File: config.mk
export PLATFORM = ihp-sg13g2
export DESIGN_NAME = keypad_entry_ctrl_flat
export DESIGN_NICKNAME = d
export VERILOG_FILES = /design/src/rtl/keypad_pkg.sv /design/src/rtl/keypad_entry_ctrl_if.sv /design/src/rtl/key_event_detector.sv /design/src/rtl/keypad_entry_ctrl.sv /design/src/flat_wrapper.sv
export SDC_FILE = /design/constraint.sdc
export NUM_CORES = 1
export LEC_CHECK = 0
export ABC_CLOCK_PERIOD_IN_PS = 1800
export BUFFER_PORTS_ARGS = -buffer_cell sg13g2_buf_2
export CORE_AREA = 20 20 149 152
export CTS_CLUSTER_SIZE = 6
export DETAILED_ROUTE_END_ITERATION = 6
export DIE_AREA = 0 0 169 172
export GPL_TIMING_DRIVEN = 1
export PLACE_DENSITY = 0.55
export SYNTH_ARGS = -nofsm -noshare
export SYNTH_HDL_FRONTEND = slang
export SYNTH_SLANG_ARGS = --single-unit
File: constraint.sdc
create_clock -name clk -period 1.8 [get_ports clk]
set_input_delay 0.09 -clock clk [delete_from_list [all_inputs] [get_ports clk]]
set_output_delay 0.09 -clock clk [all_outputs]
set_load 0.02 [all_outputs]
File: src/rtl/keypad_pkg.sv
// Shared key codes, FSM state encodings and helpers for the keypad entry controller.
package keypad_pkg;

    localparam logic [3:0] KEY_A    = 4'hA;
    localparam logic [3:0] KEY_B    = 4'hB;
    localparam logic [3:0] KEY_C    = 4'hC;
    localparam logic [3:0] KEY_STAR = 4'hD;
    localparam logic [3:0] KEY_HASH = 4'hE;
    localparam logic [3:0] KEY_NONE = 4'hF;

    typedef enum logic [1:0] {
        ENTER_A = 2'd0,
        ENTER_B = 2'd1,
        HOLD    = 2'd2
    } state_t;

    typedef enum logic {
        WAIT_PRESS   = 1'b0,
        WAIT_RELEASE = 1'b1
    } trk_state_t;

    function automatic logic is_digit(input logic [3:0] code);
        return (code <= 4'h9);
    endfunction

endpackage

File: src/rtl/keypad_entry_ctrl_if.sv
// Key input, operand handshake and entry status bundle between the keypad controller and its user.
interface keypad_entry_ctrl_if;

    logic [3:0]  key_code;
    logic        out_ready;
    logic        out_valid;
    logic [11:0] operand_a;
    logic [11:0] operand_b;
    logic [11:0] display_bcd;
    logic [1:0]  digit_count;
    logic        entering_b;
    logic        err;

    modport master (
        output key_code, out_ready,
        input  out_valid, operand_a, operand_b, display_bcd, digit_count, entering_b, err
    );

    modport slave (
        input  key_code, out_ready,
        output out_valid, operand_a, operand_b, display_bcd, digit_count, entering_b, err
    );

endinterface

File: src/rtl/key_event_detector.sv
// Press/release tracker: one key_evt pulse per stable press, re-armed only by a stable release.
module key_event_detector
    import keypad_pkg::*;
#(
    parameter int STABLE_CYCLES = 4096
) (
    input  logic       clk,
    input  logic       reset,
    input  logic [3:0] key_code,
    output logic       key_evt,
    output logic [3:0] key_val
);

    localparam logic [15:0] STABLE_W = 16'(STABLE_CYCLES);

    trk_state_t  trk_q, trk_d;
    logic [15:0] cnt_q, cnt_d;
    logic [3:0]  last_q, last_d;
    logic        evt_q, evt_d;
    logic [3:0]  val_q, val_d;

    // Run-length counter saturates so a long hold never re-fires; the state gates press vs release.
    always_comb begin
        trk_d  = trk_q;
        cnt_d  = cnt_q;
        last_d = key_code;
        evt_d  = 1'b0;
        val_d  = val_q;
        if (key_code != last_q) begin
            cnt_d = 16'd1;
        end else if (cnt_q != STABLE_W) begin
            cnt_d = cnt_q + 16'd1;
        end else begin
            cnt_d = cnt_q;
        end
        case (trk_q)
            WAIT_PRESS: begin
                if ((cnt_d == STABLE_W) && (key_code != KEY_NONE)) begin
                    evt_d = 1'b1;
                    val_d = key_code;
                    trk_d = WAIT_RELEASE;
                end else begin
                    trk_d = WAIT_PRESS;
                end
            end
            WAIT_RELEASE: begin
                if ((cnt_d == STABLE_W) && (key_code == KEY_NONE)) begin
                    trk_d = WAIT_PRESS;
                end else begin
                    trk_d = WAIT_RELEASE;
                end
            end
            default: trk_d = WAIT_PRESS;
        endcase
    end

    // Tracker state register.
    always_ff @(posedge clk or posedge reset) begin
        if (reset) begin
            trk_q  <= WAIT_PRESS;
            cnt_q  <= 16'd0;
            last_q <= KEY_NONE;
            evt_q  <= 1'b0;
            val_q  <= 4'h0;
        end else begin
            trk_q  <= trk_d;
            cnt_q  <= cnt_d;
            last_q <= last_d;
            evt_q  <= evt_d;
            val_q  <= val_d;
        end
    end

    assign key_evt = evt_q;
    assign key_val = val_q;

endmodule

File: src/rtl/keypad_entry_ctrl.sv
// Keypad operand entry: collects two 3-digit BCD operands and offers them with a valid/ready handshake.
module keypad_entry_ctrl
    import keypad_pkg::*;
#(
    parameter int STABLE_CYCLES = 4096
) (
    input  logic                clk,
    input  logic                reset,
    keypad_entry_ctrl_if.slave  bus
);

    logic       key_evt;
    logic [3:0] key_val;

    state_t      state_q, state_d;
    logic [11:0] disp_q, disp_d;
    logic [1:0]  cnt_q, cnt_d;
    logic [11:0] opa_q, opa_d;
    logic [11:0] opb_q, opb_d;
    logic        valid_q, valid_d;
    logic        err_q, err_d;

    key_event_detector #(
        .STABLE_CYCLES (STABLE_CYCLES)
    ) u_det (
        .clk      (clk),
        .reset    (reset),
        .key_code (bus.key_code),
        .key_evt  (key_evt),
        .key_val  (key_val)
    );

    // Entry FSM: key events edit the operand being typed; HOLD only waits for the transfer.
    always_comb begin
        state_d = state_q;
        disp_d  = disp_q;
        cnt_d   = cnt_q;
        opa_d   = opa_q;
        opb_d   = opb_q;
        valid_d = valid_q;
        err_d   = 1'b0;
        case (state_q)
            ENTER_A, ENTER_B: begin
                if (!key_evt) begin
                    state_d = state_q;
                end else if (is_digit(key_val)) begin
                    if (cnt_q != 2'd3) begin
                        disp_d = {disp_q[7:0], key_val};
                        cnt_d  = cnt_q + 2'd1;
                    end else begin
                        err_d = 1'b1;
                    end
                end else begin
                    case (key_val)
                        KEY_A: begin
                            if ((state_q == ENTER_A) && (cnt_q != 2'd0)) begin
                                opa_d   = disp_q;
                                disp_d  = 12'h000;
                                cnt_d   = 2'd0;
                                state_d = ENTER_B;
                            end else begin
                                err_d = 1'b1;
                            end
                        end
                        KEY_HASH: begin
                            if ((state_q == ENTER_B) && (cnt_q != 2'd0)) begin
                                opb_d   = disp_q;
                                valid_d = 1'b1;
                                state_d = HOLD;
                            end else begin
                                err_d = 1'b1;
                            end
                        end
                        KEY_STAR: begin
                            disp_d = 12'h000;
                            cnt_d  = 2'd0;
                        end
                        KEY_C: begin
                            disp_d  = 12'h000;
                            cnt_d   = 2'd0;
                            opa_d   = 12'h000;
                            opb_d   = 12'h000;
                            state_d = ENTER_A;
                        end
                        KEY_B:   err_d = 1'b1;
                        default: err_d = 1'b1;
                    endcase
                end
            end
            HOLD: begin
                if (valid_q && bus.out_ready) begin
                    valid_d = 1'b0;
                    opa_d   = 12'h000;
                    opb_d   = 12'h000;
                    disp_d  = 12'h000;
                    cnt_d   = 2'd0;
                    state_d = ENTER_A;
                end else begin
                    state_d = HOLD;
                end
            end
            default: state_d = ENTER_A;
        endcase
    end

    // Entry FSM and output registers.
    always_ff @(posedge clk or posedge reset) begin
        if (reset) begin
            state_q <= ENTER_A;
            disp_q  <= 12'h000;
            cnt_q   <= 2'd0;
            opa_q   <= 12'h000;
            opb_q   <= 12'h000;
            valid_q <= 1'b0;
            err_q   <= 1'b0;
        end else begin
            state_q <= state_d;
            disp_q  <= disp_d;
            cnt_q   <= cnt_d;
            opa_q   <= opa_d;
            opb_q   <= opb_d;
            valid_q <= valid_d;
            err_q   <= err_d;
        end
    end

    assign bus.out_valid   = valid_q;
    assign bus.operand_a   = opa_q;
    assign bus.operand_b   = opb_q;
    assign bus.display_bcd = disp_q;
    assign bus.digit_count = cnt_q;
    assign bus.entering_b  = (state_q == ENTER_B);
    assign bus.err         = err_q;

endmodule

File: src/flat_wrapper.sv
// flat-port wrapper written by rule: the top's interface ports become plain ports
module keypad_entry_ctrl_flat import keypad_pkg::*;
#(
    parameter int STABLE_CYCLES = 4096
)
  (clk, reset, bus_key_code, bus_out_ready, bus_out_valid, bus_operand_a, bus_operand_b, bus_display_bcd, bus_digit_count, bus_entering_b, bus_err);
  keypad_entry_ctrl_if bus_i ();
  input  logic clk;
  input  logic reset;
  input wire logic [$bits(bus_i.key_code)-1:0] bus_key_code;
  input wire logic [$bits(bus_i.out_ready)-1:0] bus_out_ready;
  output wire logic [$bits(bus_i.out_valid)-1:0] bus_out_valid;
  output wire logic [$bits(bus_i.operand_a)-1:0] bus_operand_a;
  output wire logic [$bits(bus_i.operand_b)-1:0] bus_operand_b;
  output wire logic [$bits(bus_i.display_bcd)-1:0] bus_display_bcd;
  output wire logic [$bits(bus_i.digit_count)-1:0] bus_digit_count;
  output wire logic [$bits(bus_i.entering_b)-1:0] bus_entering_b;
  output wire logic [$bits(bus_i.err)-1:0] bus_err;
  assign bus_i.key_code = bus_key_code;
  assign bus_i.out_ready = bus_out_ready;
  assign bus_out_valid = bus_i.out_valid;
  assign bus_operand_a = bus_i.operand_a;
  assign bus_operand_b = bus_i.operand_b;
  assign bus_display_bcd = bus_i.display_bcd;
  assign bus_digit_count = bus_i.digit_count;
  assign bus_entering_b = bus_i.entering_b;
  assign bus_err = bus_i.err;
  keypad_entry_ctrl #(.STABLE_CYCLES(STABLE_CYCLES)) u_core (.clk(clk), .reset(reset), .bus(bus_i));
endmodule
; ---- Word-level counts from Yosys, hierarchy flattened
; Index checks and enable logic that the tools add are counted.
[op_classes]
n_addsub = 2
magnitude_cmp = 1
n_eq_ne = 25
muxes = 50
bitwise_logic = 1
reduce_logical = 16
[ops]
columns = op, n
row1 = case mux 12 bit (2 select lines), 6
row2 = 2-to-1 mux 12 bit, 11
row3 = 2-to-1 mux 16 bit, 2
row4 = AND reduction 6 bit, 4
row5 = "equality test 4 bit, second input constant", 5
row6 = 2-to-1 mux 2 bit, 10
row7 = "adder 16 x 1 -> 16 bit, second input constant", 1
row8 = "equality test 16 x 13 -> 1 bit, second input constant", 1
row9 = "!= test 16 x 13 -> 1 bit, second input constant", 1
row10 = 2-to-1 mux 1 bit, 14
row11 = case mux 2 bit (2 select lines), 3
row12 = "!= test 4 x 2 -> 1 bit, second input constant", 2
row13 = "!= test 2 x 1 -> 1 bit, second input constant", 3
row14 = "!= test 2 bit, second input constant", 3
row15 = "!= test 3 x 1 -> 1 bit, second input constant", 2
row16 = "!= test 3 x 2 -> 1 bit, second input constant", 2
row17 = case mux 2 bit (3 select lines), 1
row18 = logical AND 1 bit, 5
row19 = AND reduction 5 bit, 1
row20 = "<= comparator 4 bit, second input constant", 1
row21 = "!= test 4 x 1 -> 1 bit, second input constant", 1
row22 = != test 4 bit, 1
row23 = "!= test 4 bit, second input constant", 1
row24 = case mux 1 bit (2 select lines), 2
row25 = 10 further kinds, 12
[totals]
ff_bits = 68
input_bits = 7
out_inout_bits = 41
wordCells = 107

; ---- Logic depth before layout (Yosys ltp)
; Gate-level depths: netlist of the first run.
[logic_depth]
ltp_word = 7
mapped_depth = 9
depth_no_buf = 6

; ---- By module
; A second synthesis of the first run with hierarchy kept.
[hier_totals]
cells_unflattened = 299
hier_area_um2 = 5904.0
[by_module_without_submodules]
columns = module, instances, cells_each, area_each_um2, seq_area_each_um2
row1 = keypad_entry_ctrl, 1, 179, 3659.6, 2057.5
row2 = key_event_detector, 1, 120, 2244.4, 1273.7

; ---- Worst setup path before layout of the first run
; OpenSTA, ideal clock, no wires.
[synth_path]
path_type = reg2reg
startpoint = register u_core.u_det.cnt_q[0]
endpoint = register u_core.u_det.val_q[2], in the netlist u_core.u_det.key_val[2]
setup_ns = 0.119
t_arrival_ns = 1.347
required_time_ns = 1.681
slack_ns = 0.334
path_stages_with_launch = 7
path_buffers = 0
synth_period_minus_slack_ns = 1.466
cell_sequence = dfrbpq_1 > nand4_1 > nor3_2 > a22oi_1 > o21ai_1 > nand4_1 > mux2_1
[synth_between]
elab_chain_cells = 6
[synth_rtl]
columns = item, line_no
row1 = "start, declared", key_event_detector.sv:17  ; logic [15:0] cnt_q, cnt_d;
row2 = "start signal, assigned", key_event_detector.sv:67  ; cnt_q <= cnt_d;
row3 = adder 16 x 1 -> 16 bit or != test 16 x 13 -> 1 bit (tied branches), "key_event_detector.sv:32, key_event_detector.sv:31"
row4 = 2-to-1 mux 16 bit *, key_event_detector.sv:31  ; end else if (cnt_q != STABLE_W) begin
row5 = 2-to-1 mux 16 bit *, key_event_detector.sv:29  ; if (key_code != last_q) begin
row6 = equality test 16 x 13 -> 1 bit *, key_event_detector.sv:38  ; if ((cnt_d == STABLE_W) && (key_code != KEY_NONE)) begin
row7 = logical AND 1 bit *, key_event_detector.sv:38
row8 = AND reduction 2 bit (no source line) *, n/a
row9 = "end signal, assigned", key_event_detector.sv:70  ; val_q <= val_d;
row10 = "end, declared", key_event_detector.sv:20  ; logic [3:0] val_q, val_d;
; Mark *: on every way between the ends. The rest lies on a longest branch, timed or not.
; A chain may end at the register's enable or synchronous reset.

; ---- Worst setup path in the final report of the first run
[layout_path]
startpoint = register u_core.u_det.cnt_q[0]
endpoint = register u_core.u_det.val_q[3], in the netlist u_core.u_det.key_val[3]
; Same word-level chain as after synthesis.

==> results of run 1 <==
-- flip-flops by register name, summed over array words and instances (netlist names), 2 cells and up --
name and flops:
u_core.u_det.cnt_q 16, u_core.bus.display_bcd 12, u_core.bus.operand_a 12, u_core.bus.operand_b 12
u_core.u_det.key_val 4, u_core.u_det.last_q 4, u_core.bus.digit_count 2, u_core.state_q 2
-- placed cells by master, fill, tap and decap left out, drive strengths merged, types with 5 or more instances in the layout --
| cell | count |
|---|---|
| a21oi | 8 |
| o21ai | 21 |
| nand2 | 36 |
| buf | 91 |
| nor4 | 7 |
| xnor2 | 9 |
| nor2 | 24 |
| mux2 | 29 |
| and2 | 20 |
| nand4 | 9 |
| dfrbpq | 68 |
| xor2 | 11 |
| nand2b | 5 |
| nor3 | 5 |
| inv | 27 |
-- area by class of cell --
cell class | instances | area share
clock buffers | 17 | 0.05819
clock inverters | 12 | 0.009698
inverters | 15 | 0.01212
multi-input cells | 202 | 0.3219
flip-flops and latches | 68 | 0.4946
repair buffers | 78 | 0.1034
-- stage by stage --
step | utilization | hold slack (ns)
after floorplan | - | 0.1408
after global placement | 0.3758 | 0.2354
after detailed placement | 0.3758 | 0.2356
after CTS | 0.4074 | 0.005966
after global routing | 0.4074 | 0.01278
final | 0.4074 | 0.01262
-- worst max-delay path, delay by kind of cell, from the launching register on --
family             cells  cell delay [ns]
and+or+nand+nor        3             0.80
AOI/OAI and AO/OA      2             0.25
DFF                    1             0.24
muxes                  1             0.20
-- cells by family (layout without fill, tap and decap cells) --
| family | count (synthesis) | after routing | share of synthesized area |
|---|---|---|---|
| AOI/OAI and AO/OA | 36 | 36 | 0.06177 |
| xor gates and xnor gates | 20 | 20 | 0.05122 |
| buffers and inverters | 27 | 122 | 0.02977 |
| DFF | 68 | 68 | 0.5877 |
| muxes | 29 | 29 | 0.09283 |
| and+or+nand+nor | 117 | 117 | 0.1767 |
-- where the power goes --
group | switching, uW | total [uW] | internal (uW)
clock | 427 | 1120 | 688
combinational | 144 | 245 | 101
sequential | 47.9 | 2190 | 2150
total | 619 | 3550 | 2930
-- metal layers --
metal / up-vias / GRT usage
Metal1: 1238 / -
Metal2: 1039 / 0.1109
Metal3: 14 / 0.08067
Metal4: 0 / 0
Metal5: - / 0
-- worst paths after layout --
kind / start / to / slack, ns
max: u_core.u_det.cnt_q[0] / u_core.u_det.key_val[3] / 0.20
min: reset / u_core.bus.operand_a[6] / 0.01
max reg2reg: u_core.u_det.cnt_q[0] / u_core.u_det.key_val[3] / 0.20
min reg2reg: u_core.bus.display_bcd[10] / u_core.bus.display_bcd[10] / 0.30
max in group asynchronous: reset / u_core.bus.out_valid / 1.24
min in group clk: bus_out_ready / u_core.bus.out_valid / 0.03
==> impl_metrics.yaml, run 1 <==
floorplan:
  fp.dieArea_mm2: 0.02907
  taps: 0
  io_pins: 48
  die_h_um: 172
  start_util: 0.3428
  rows: 34
  die_w_um: 169
  coreArea_mm2: 0.01653
setup_path:
  critPathMaxFanout: 6
  required_ns: 2.01
  rr_worst_depth: 6
  path_common_cell: "nand4_1"
  cp_cell_sequence: "nand4_1 -> nor3_2 -> a22oi_1 -> o21ai_1 -> nand4_1 -> mux2_1"
  critPathMaxStageDelay_ns: 0.30
  cp.arrival_ns: 1.80
  end_kind: "flop"
  cpMaxStageDelayCell: "nand4_1"
  startpoint_type: "flop"
  critical_path_class: "reg2reg"
synth:
  yosys.area.top_type_share: 0.5877
  synth_nets: 304
  syn_area_per_cell_um2: 19.08
  yosys.cell_types.count: 24
  synth_common_cells: "68 x dfrbpq_1, 36 x nand2_1, 29 x mux2_1"
  yosys.area.top_type: "dfrbpq_1"
  yosysMostFrequentCell: "dfrbpq_1"
  yosysWarningCount: 1
  synth-seq-cells: 68
  synthCells: 297
  syn_area_mm2: 0.005668
  ys_seq_area_frac: 0.5877
  synth_flop_cell: "dfrbpq_1"
  synthTopCellsByArea: "dfrbpq_1 59%, mux2_1 9.3%, nand2_1 4.6%"
power:
  p_total_uw: 3554
  ir_drop_v: 0.005932
  power_density_mw_per_mm2: 527.7
  p_leak_uw: 0.6500
clock_tree:
  cts_tree: "built"
  path_clk_slew_ns: 0.03
  cts_buffers: 17
  clock-root-buffer: "buf_4"
  cts-htree-levels: 4
  clock_latency_ns: 0.33
  post_cts_resized: 0
  post-cts-setup-buffers: 0
  clkSinkCount: 68
  cts_hold_buf: 4
  clk_path_buf_depth: 2
placed_design:
  numPortBuffers: 47
  post_dp_cell_area_mm2: 0.006213
  dp_cells: 359
  dp_hpwl_um: 7267
  place_congestion: 0.4996
  place_ws_ns: 0.2119
detailed_routing:
  totalWireLength_um: 9584
  wl_metal3_um: 4533
  top_layer_used: "Metal4"
  ant_nets: 0
  drt_iter0_markers: 67
  wl_metal4_um: 52
  wire_per_inst_um: 24.45
  drt-metal2-wl_um: 4998
  drc: 0
  first_pass_iters: 4
  viasPerCell: 5.844
  vias: 2291
hold_path:
  hp-class: "in2async"
timing:
  postLayoutSetupSlackWorst_ns: 0.2012
  slew_viol_final: 0
  rsz0062_at_grt: "no"
  fmax_mhz: 625.5
  drv_fanout: 1
  tns_ns: 0
  fin_crit_sh: 0.8882
  hold_violations: 0
  tightest_slew_ns: 0.4760
  clock_skew_ns: 0.005136
  setup-violations-final: 0
  slew_headroom: 0.8102
  fin_crit_ns: 1.599
finish:
  register_area_mm2: 0.003331
  final_cell_area_mm2: 0.006735
  multiInputGateArea_mm2: 0.002168
  areaGrowthSynthToFinish_pct: 18.82
  final_layout_size_suffix_gt1_frac: 0.1735
  antennaDiodeCount: 0
  final_cells: 392
  final.fill_count: 1011
  finalNetCount: 389
grt:
  grt_overflow_total: 0
  grt_pass1_vias: 2358
  grt_pass1_wl_um: 15110
  antenna_found_initial: 0
  grt_max_degree: 17
  gr-usage-all-layers: 0.04697
flow_run:
  drv_cap: 0
run_status:
  status: "finished with violations"
  violations: "fanout limit"
Power figures use the tool's default switching activity.
==> run 2, diff against run 1 <==
--- a/config.mk
+++ b/config.mk
@@ -7,10 +7,10 @@
 export LEC_CHECK = 0
 export ABC_CLOCK_PERIOD_IN_PS = 1800
 export BUFFER_PORTS_ARGS = -buffer_cell sg13g2_buf_2
-export CORE_AREA = 20 20 149 152
+export CORE_AREA = 18 18 147 150
 export CTS_CLUSTER_SIZE = 6
 export DETAILED_ROUTE_END_ITERATION = 6
-export DIE_AREA = 0 0 169 172
+export DIE_AREA = 0 0 165 168
 export GPL_TIMING_DRIVEN = 1
 export PLACE_DENSITY = 0.55
 export SYNTH_ARGS = -nofsm -noshare
==> run 2 against run 1 <==
The flow still finishes with violations (fanout limit). Die area shrank 4.6%. Register-to-register slack improved by 0.12 ns. Utilization up 0.11 points. Combinational power about the same. Routed wire length is 0.49% lower. Critical endpoint is now u_core.u_det.key_val[2]. Via count is 0.83% lower. Clock power hardly changed. Setup slack better by 0.12 ns. Critical path depth is the same. Non-clock buffer count did not move. Cell count unchanged. Sequential share of layout area decreased by 0.13 points.
==> impl_metrics.yaml, run 2 (synthesis gave the netlist of run 1 again) <==
run_status:
  status: "finished with violations"
  violations: "fanout limit"
timing:
  clock_skew_ns: 0.002985
  hold_violations: 0
  fin_crit_sh: 0.8198
  slew_headroom: 0.8445
  setup-violations-final: 0
  rsz0062_at_grt: "no"
  tightest_slew_ns: 0.3899
  tns_ns: 0
  drv_fanout: 1
  slew_viol_final: 0
  fin_crit_ns: 1.476
  fmax_mhz: 677.6
setup_path:
  critical_path_class: "reg2reg"
  r2r-start: "u_core.u_det.cnt_q[0]"
  startpoint_type: "flop"
  r2r_slack_ns: 0.32
  cp.arrival_ns: 1.68
  critPathMaxStageDelay_ns: 0.33
  required_ns: 2.01
  rr_worst_depth: 6
  path_buf_inv: 0
  cp_cell_sequence: "nand4_1 -> nor3_2 -> a22oi_1 -> o21ai_1 -> nand4_1 -> mux2_1"
  end_kind: "flop"
  timing.rr.end: "u_core.u_det.key_val[2]"
  critPathMaxFanout: 6
  cpMaxStageDelayCell: "nand4_1"
  path_common_cell: "nand4_1"
  path_delay_family: "simple AND/OR/NAND/NOR gates"
flow_run:
  drv_cap: 0
clock_tree:
  cts-htree-levels: 4
  clkSinkCount: 68
  clock_latency_ns: 0.32
  clock-root-buffer: "buf_4"
  cts_hold_buf: 4
  clk_path_buf_depth: 2
  cts_tree: "built"
  path_clk_slew_ns: 0.03
  post-cts-setup-buffers: 0
  post_cts_resized: 0
  cts_buffers: 17
detailed_routing:
  drc: 0
  ant_nets: 0
  totalWireLength_um: 9537
  vias: 2272
  first_pass_iters: 4
  wire_per_inst_um: 24.33
  viasPerCell: 5.796
  drt_iter0_markers: 122
grt:
  antenna_found_initial: 0
  grt_pass1_wl_um: 15290
  grt_max_degree: 17
  gr-usage-all-layers: 0.04854
  grt_pass1_vias: 2385
  grt_overflow_total: 0
floorplan:
  taps: 0
  fp.dieArea_mm2: 0.02772
  coreArea_mm2: 0.01653
  start_util: 0.3428
  die_w_um: 165
  rows: 34
  die_h_um: 168
  io_pins: 48
power:
  p_leak_uw: 0.6477
  ir_drop_v: 0.008867
  power_density_mw_per_mm2: 527.6
finish:
  layout_commonest_cell: "dfrbpq_1"
  antennaDiodeCount: 0
  final_cell_area_mm2: 0.006753
  areaGrowthSynthToFinish_pct: 19.14
  largest_reg_flops: 16
  finalNetCount: 389
  final_cell_mix: "68 x dfrbpq_1, 49 x buf_2, 36 x nand2_1"
  final_layout_size_suffix_gt1_frac: 0.1786
  top_register: "u_core.u_det.cnt_q"
placed_design:
  place_congestion: 0.4672
  numPortBuffers: 47
  dp_hpwl_um: 7027
  post_dp_cell_area_mm2: 0.006231
hold_path:
  whs_path_depth: 3
  hold_path_end: "u_core.bus.out_valid"
  hold_start: "bus_out_ready"
  hp-class: "in2reg"
[run 2: how the worst max path moves through the flow]
stage               slack, ns                         to  cells after the start                   from
floorplan                0.31  u_core.bus.digit_count[0]                      1                  reset
global placement         0.37    u_core.u_det.key_val[2]                      6  u_core.u_det.cnt_q[0]
detailed placement       0.32    u_core.u_det.key_val[2]                      6  u_core.u_det.cnt_q[0]
CTS                      0.30    u_core.u_det.key_val[2]                      6  u_core.u_det.cnt_q[0]
global route             0.17    u_core.u_det.key_val[2]                      6  u_core.u_det.cnt_q[0]
finish                   0.32    u_core.u_det.key_val[2]                      6  u_core.u_det.cnt_q[0]
[run 2: stage by stage]
step | worst slack, ns | util | cells | power (uW) | hold WS [ns]
after floorplan | 0.3145 | - | 297 | 2349 | 0.1408
after global placement | 0.3681 | 0.3769 | 359 | 2454 | 0.2364
after detailed placement | 0.3229 | 0.3769 | 359 | 2458 | 0.2428
after CTS | 0.3029 | 0.4085 | 392 | 3602 | 0.03566
after global routing | 0.1706 | 0.4085 | 392 | 3699 | 0.04085
final | 0.3243 | 0.4085 | 392 | 3563 | 0.04209
[run 2: routing by layer]
layer	wire length [um]	global-route usage
Metal3	4570	0.08610
Metal5	0	0
Metal4	90	0
Metal2	4876	0.1100
[run 2: final cells by class]
cell class / count / area [um^2]
fill: 1016 / 9780
inverter: 15 / 81.65
multi-input combinational: 202 / 2168
sequential: 68 / 3331
clock inverter: 12 / 65.32
clock buffer: 17 / 391.9
timing repair buffer: 78 / 714.9
[run 2: tightest hold or removal path: cells and delay by family]
kind            cells  cell delay [ns]
compound gates      1             0.08
buf+inv             1             0.05
simple gates        1             0.11
[run 2: report_power, final]
part	internal, uW	switching (uW)	total (uW)
registers	2150	45.9	2190
clock network	688	440	1130
logic	101	143	244
==> run 3, diff against run 2 <==
--- a/config.mk
+++ b/config.mk
@@ -5,7 +5,7 @@
 export SDC_FILE = /design/constraint.sdc
 export NUM_CORES = 1
 export LEC_CHECK = 0
-export ABC_CLOCK_PERIOD_IN_PS = 1800
+export ABC_CLOCK_PERIOD_IN_PS = 1480
 export BUFFER_PORTS_ARGS = -buffer_cell sg13g2_buf_2
 export CORE_AREA = 18 18 147 150
 export CTS_CLUSTER_SIZE = 6
==> constraint.sdc (replaced) <==
create_clock -name clk -period 1.48 [get_ports clk]
set_input_delay 0.074 -clock clk [delete_from_list [all_inputs] [get_ports clk]]
set_output_delay 0.074 -clock clk [all_outputs]
set_load 0.02 [all_outputs]
==> run 3 against run 2 <==
The flow still finishes with violations (fanout limit). Count of clock-buffer cells in the layout did not move. Global-route usage rose by 0.14 points. Sequential cell count did not move. Non-clock buffer count rose by 6. Clock skew rose by 0.0053 ns. Sequential share of layout area fell by 0.39 points. Clock power rose by 22%. Critical path type unchanged. Largest cell class unchanged.
==> impl_metrics.yaml, run 3 (synthesis gave the netlist of run 1 again) <==
detailed_routing:
  wire_per_inst_um: 24.30
  totalWireLength_um: 9672
  first_pass_iters: 4
  drc: 0
  viasPerCell: 5.834
  drt_iter0_markers: 121
  vias: 2322
  ant_nets: 0
clock_tree:
  clk_path_buf_depth: 2
  cts_buffers: 17
  clkSinkCount: 68
  path_clk_slew_ns: 0.03
  cts_tree: "built"
  clock-root-buffer: "buf_4"
  cts-htree-levels: 4
  clock_latency_ns: 0.33
floorplan:
  io_pins: 48
  start_util: 0.3428
  rows: 34
  coreArea_mm2: 0.01653
  die_w_um: 165
  taps: 0
  die_h_um: 168
  fp.dieArea_mm2: 0.02772
grt:
  gr-usage-all-layers: 0.04998
  grt_max_degree: 17
  antenna_found_initial: 0
  grt_pass1_vias: 2390
  grt_overflow_total: 0
  grt_pass1_wl_um: 15470
setup_path:
  required_ns: 1.69
  crit_end: "u_core.bus.operand_a[9]"
  cp_num_cells: 7
  critPathMaxStageDelay_ns: 0.25
  end_kind: "flop"
  path_delay_family: "buffers and inverters"
  rr_worst_depth: 7
  critical_path_class: "reg2reg"
  cp.arrival_ns: 1.57
  cpMaxStageDelayCell: "dfrbpq_1"
  r2r-start: "u_core.u_det.key_val[1]"
  critPathMaxFanout: 8
  timing.rr.end: "u_core.bus.operand_a[9]"
  path_buf_inv: 2
  r2r_slack_ns: 0.12
  crit_start: "u_core.u_det.key_val[1]"
  startpoint_type: "flop"
  cp_cell_sequence: "inv_1 -> nor4_1 -> a21o_1 -> and2_1 -> o21ai_1 -> buf_2 -> mux2_1"
placed_design:
  place_congestion: 0.4713
  numPortBuffers: 47
  dp_hpwl_um: 7058
finish:
  antennaDiodeCount: 0
  areaGrowthSynthToFinish_pct: 20.29
  final_layout_size_suffix_gt1_frac: 0.1960
  top_register: "u_core.u_det.cnt_q"
  final_core_util: 0.4124
  layout_commonest_cell: "dfrbpq_1"
  final_cell_mix: "65 x dfrbpq_1, 54 x buf_2, 36 x nand2_1"
  finalNetCount: 395
  largest_reg_flops: 16
timing:
  drv_fanout: 1
  slew_viol_final: 0
  fmax_mhz: 733.4
  clock_skew_ns: 0.008240
  slew_headroom: 0.8607
  tns_ns: 0
  setup-violations-final: 0
  tightest_slew_ns: 0.3493
  rsz0062_at_grt: "no"
  fin_crit_sh: 0.9213
  fin_crit_ns: 1.364
  hold_violations: 0
power:
  p_leak_uw: 0.6436
  power_density_mw_per_mm2: 636.7
  ir_drop_v: 0.005759
run_status:
  status: "finished with violations"
  violations: "fanout limit"
hold_path:
  hp-class: "in2async"
flow_run:
  drv_cap: 0
[run 3: changes by cell type in the layout (fill, tap and decap cells not counted)]
| cell | before | now |
|---|---|---|
| a21oi_1 | 8 | 7 |
| a21oi_2 | 0 | 1 |
| buf_1 | 23 | 24 |
| buf_2 | 49 | 54 |
| buf_4 | 2 | 1 |
| dfrbpq_1 | 68 | 65 |
| dfrbpq_2 | 0 | 3 |
| dlygate4sd3_1 | 4 | 5 |
[run 3: power breakdown]
| group | total (uW) | switching [uW] | internal [uW] |
|---|---|---|---|
| Clock | 1380 | 538 | 838 |
| Combinational | 298 | 173 | 125 |
| Sequential | 2670 | 55.9 | 2610 |
[run 3: per-layer routing]
layer / share of wire / wire length [um] / vias up / global-route usage
Metal1: - / - / 1246 / -
Metal2: 0.51 / 4970 / 1045 / 0.1186
Metal3: 0.47 / 4556 / 31 / 0.08430
Metal4: 0.015 / 146 / 0 / 0
Metal5: 0 / 0 / - / 0
[run 3: how the worst min path moves through the flow]
stage | to | slack [ns] | cells after the start
floorplan | u_core.u_det.last_q[0] | 0.12 | 1
global placement | u_core.u_det.last_q[0] | 0.22 | 2
detailed placement | u_core.u_det.last_q[1] | 0.22 | 2
CTS | u_core.bus.operand_b[11] | 0.08 | 2
global route | u_core.bus.operand_b[11] | 0.07 | 2
finish | u_core.bus.operand_b[11] | 0.09 | 2
[run 3: worst reg2reg max path: cells and delay by family, from the launching register on]
kind,cells,stage delay (ns)
flops,1,0.25
simple gates,2,0.31
buf+inv,2,0.31
compound gates,2,0.20
mux,1,0.17
[run 3: repair_timing]
| item | 4_1_cts | 5_1_grt |
|---|---|---|
| setup endpoints to repair | 0 | 5 |
| resized for setup | 0 | 6 |
| hold endpoints to repair | 9 | 0 |
| hold buffers | 5 | 0 |
| setup buffers | 0 | 3 |
[run 3: area by class of cell]
type / instances / area [um^2]
multi-input cells: 202 / 2174
fillers: 1015 / 9714
clock buffers: 17 / 391.9
inverters: 15 / 81.65
repair buffers: 84 / 769.3
clock inverters: 12 / 65.32
flip-flops and latches: 68 / 3337
[run 3: through the flow]
stage                     setup WS [ns]  power, uW  cells  hold slack (ns)  cell area, um^2
after floorplan                 0.01047       2856    297           0.1248             5668
after global placement           0.1448       2985    361           0.2198             6243
after detailed placement         0.1022       2989    361           0.2229             6243
after CTS                       0.08096       4385    395          0.08420             6782
after global routing         0.00004907       4515    398          0.06897             6819
final                            0.1164       4341    398          0.08566             6819
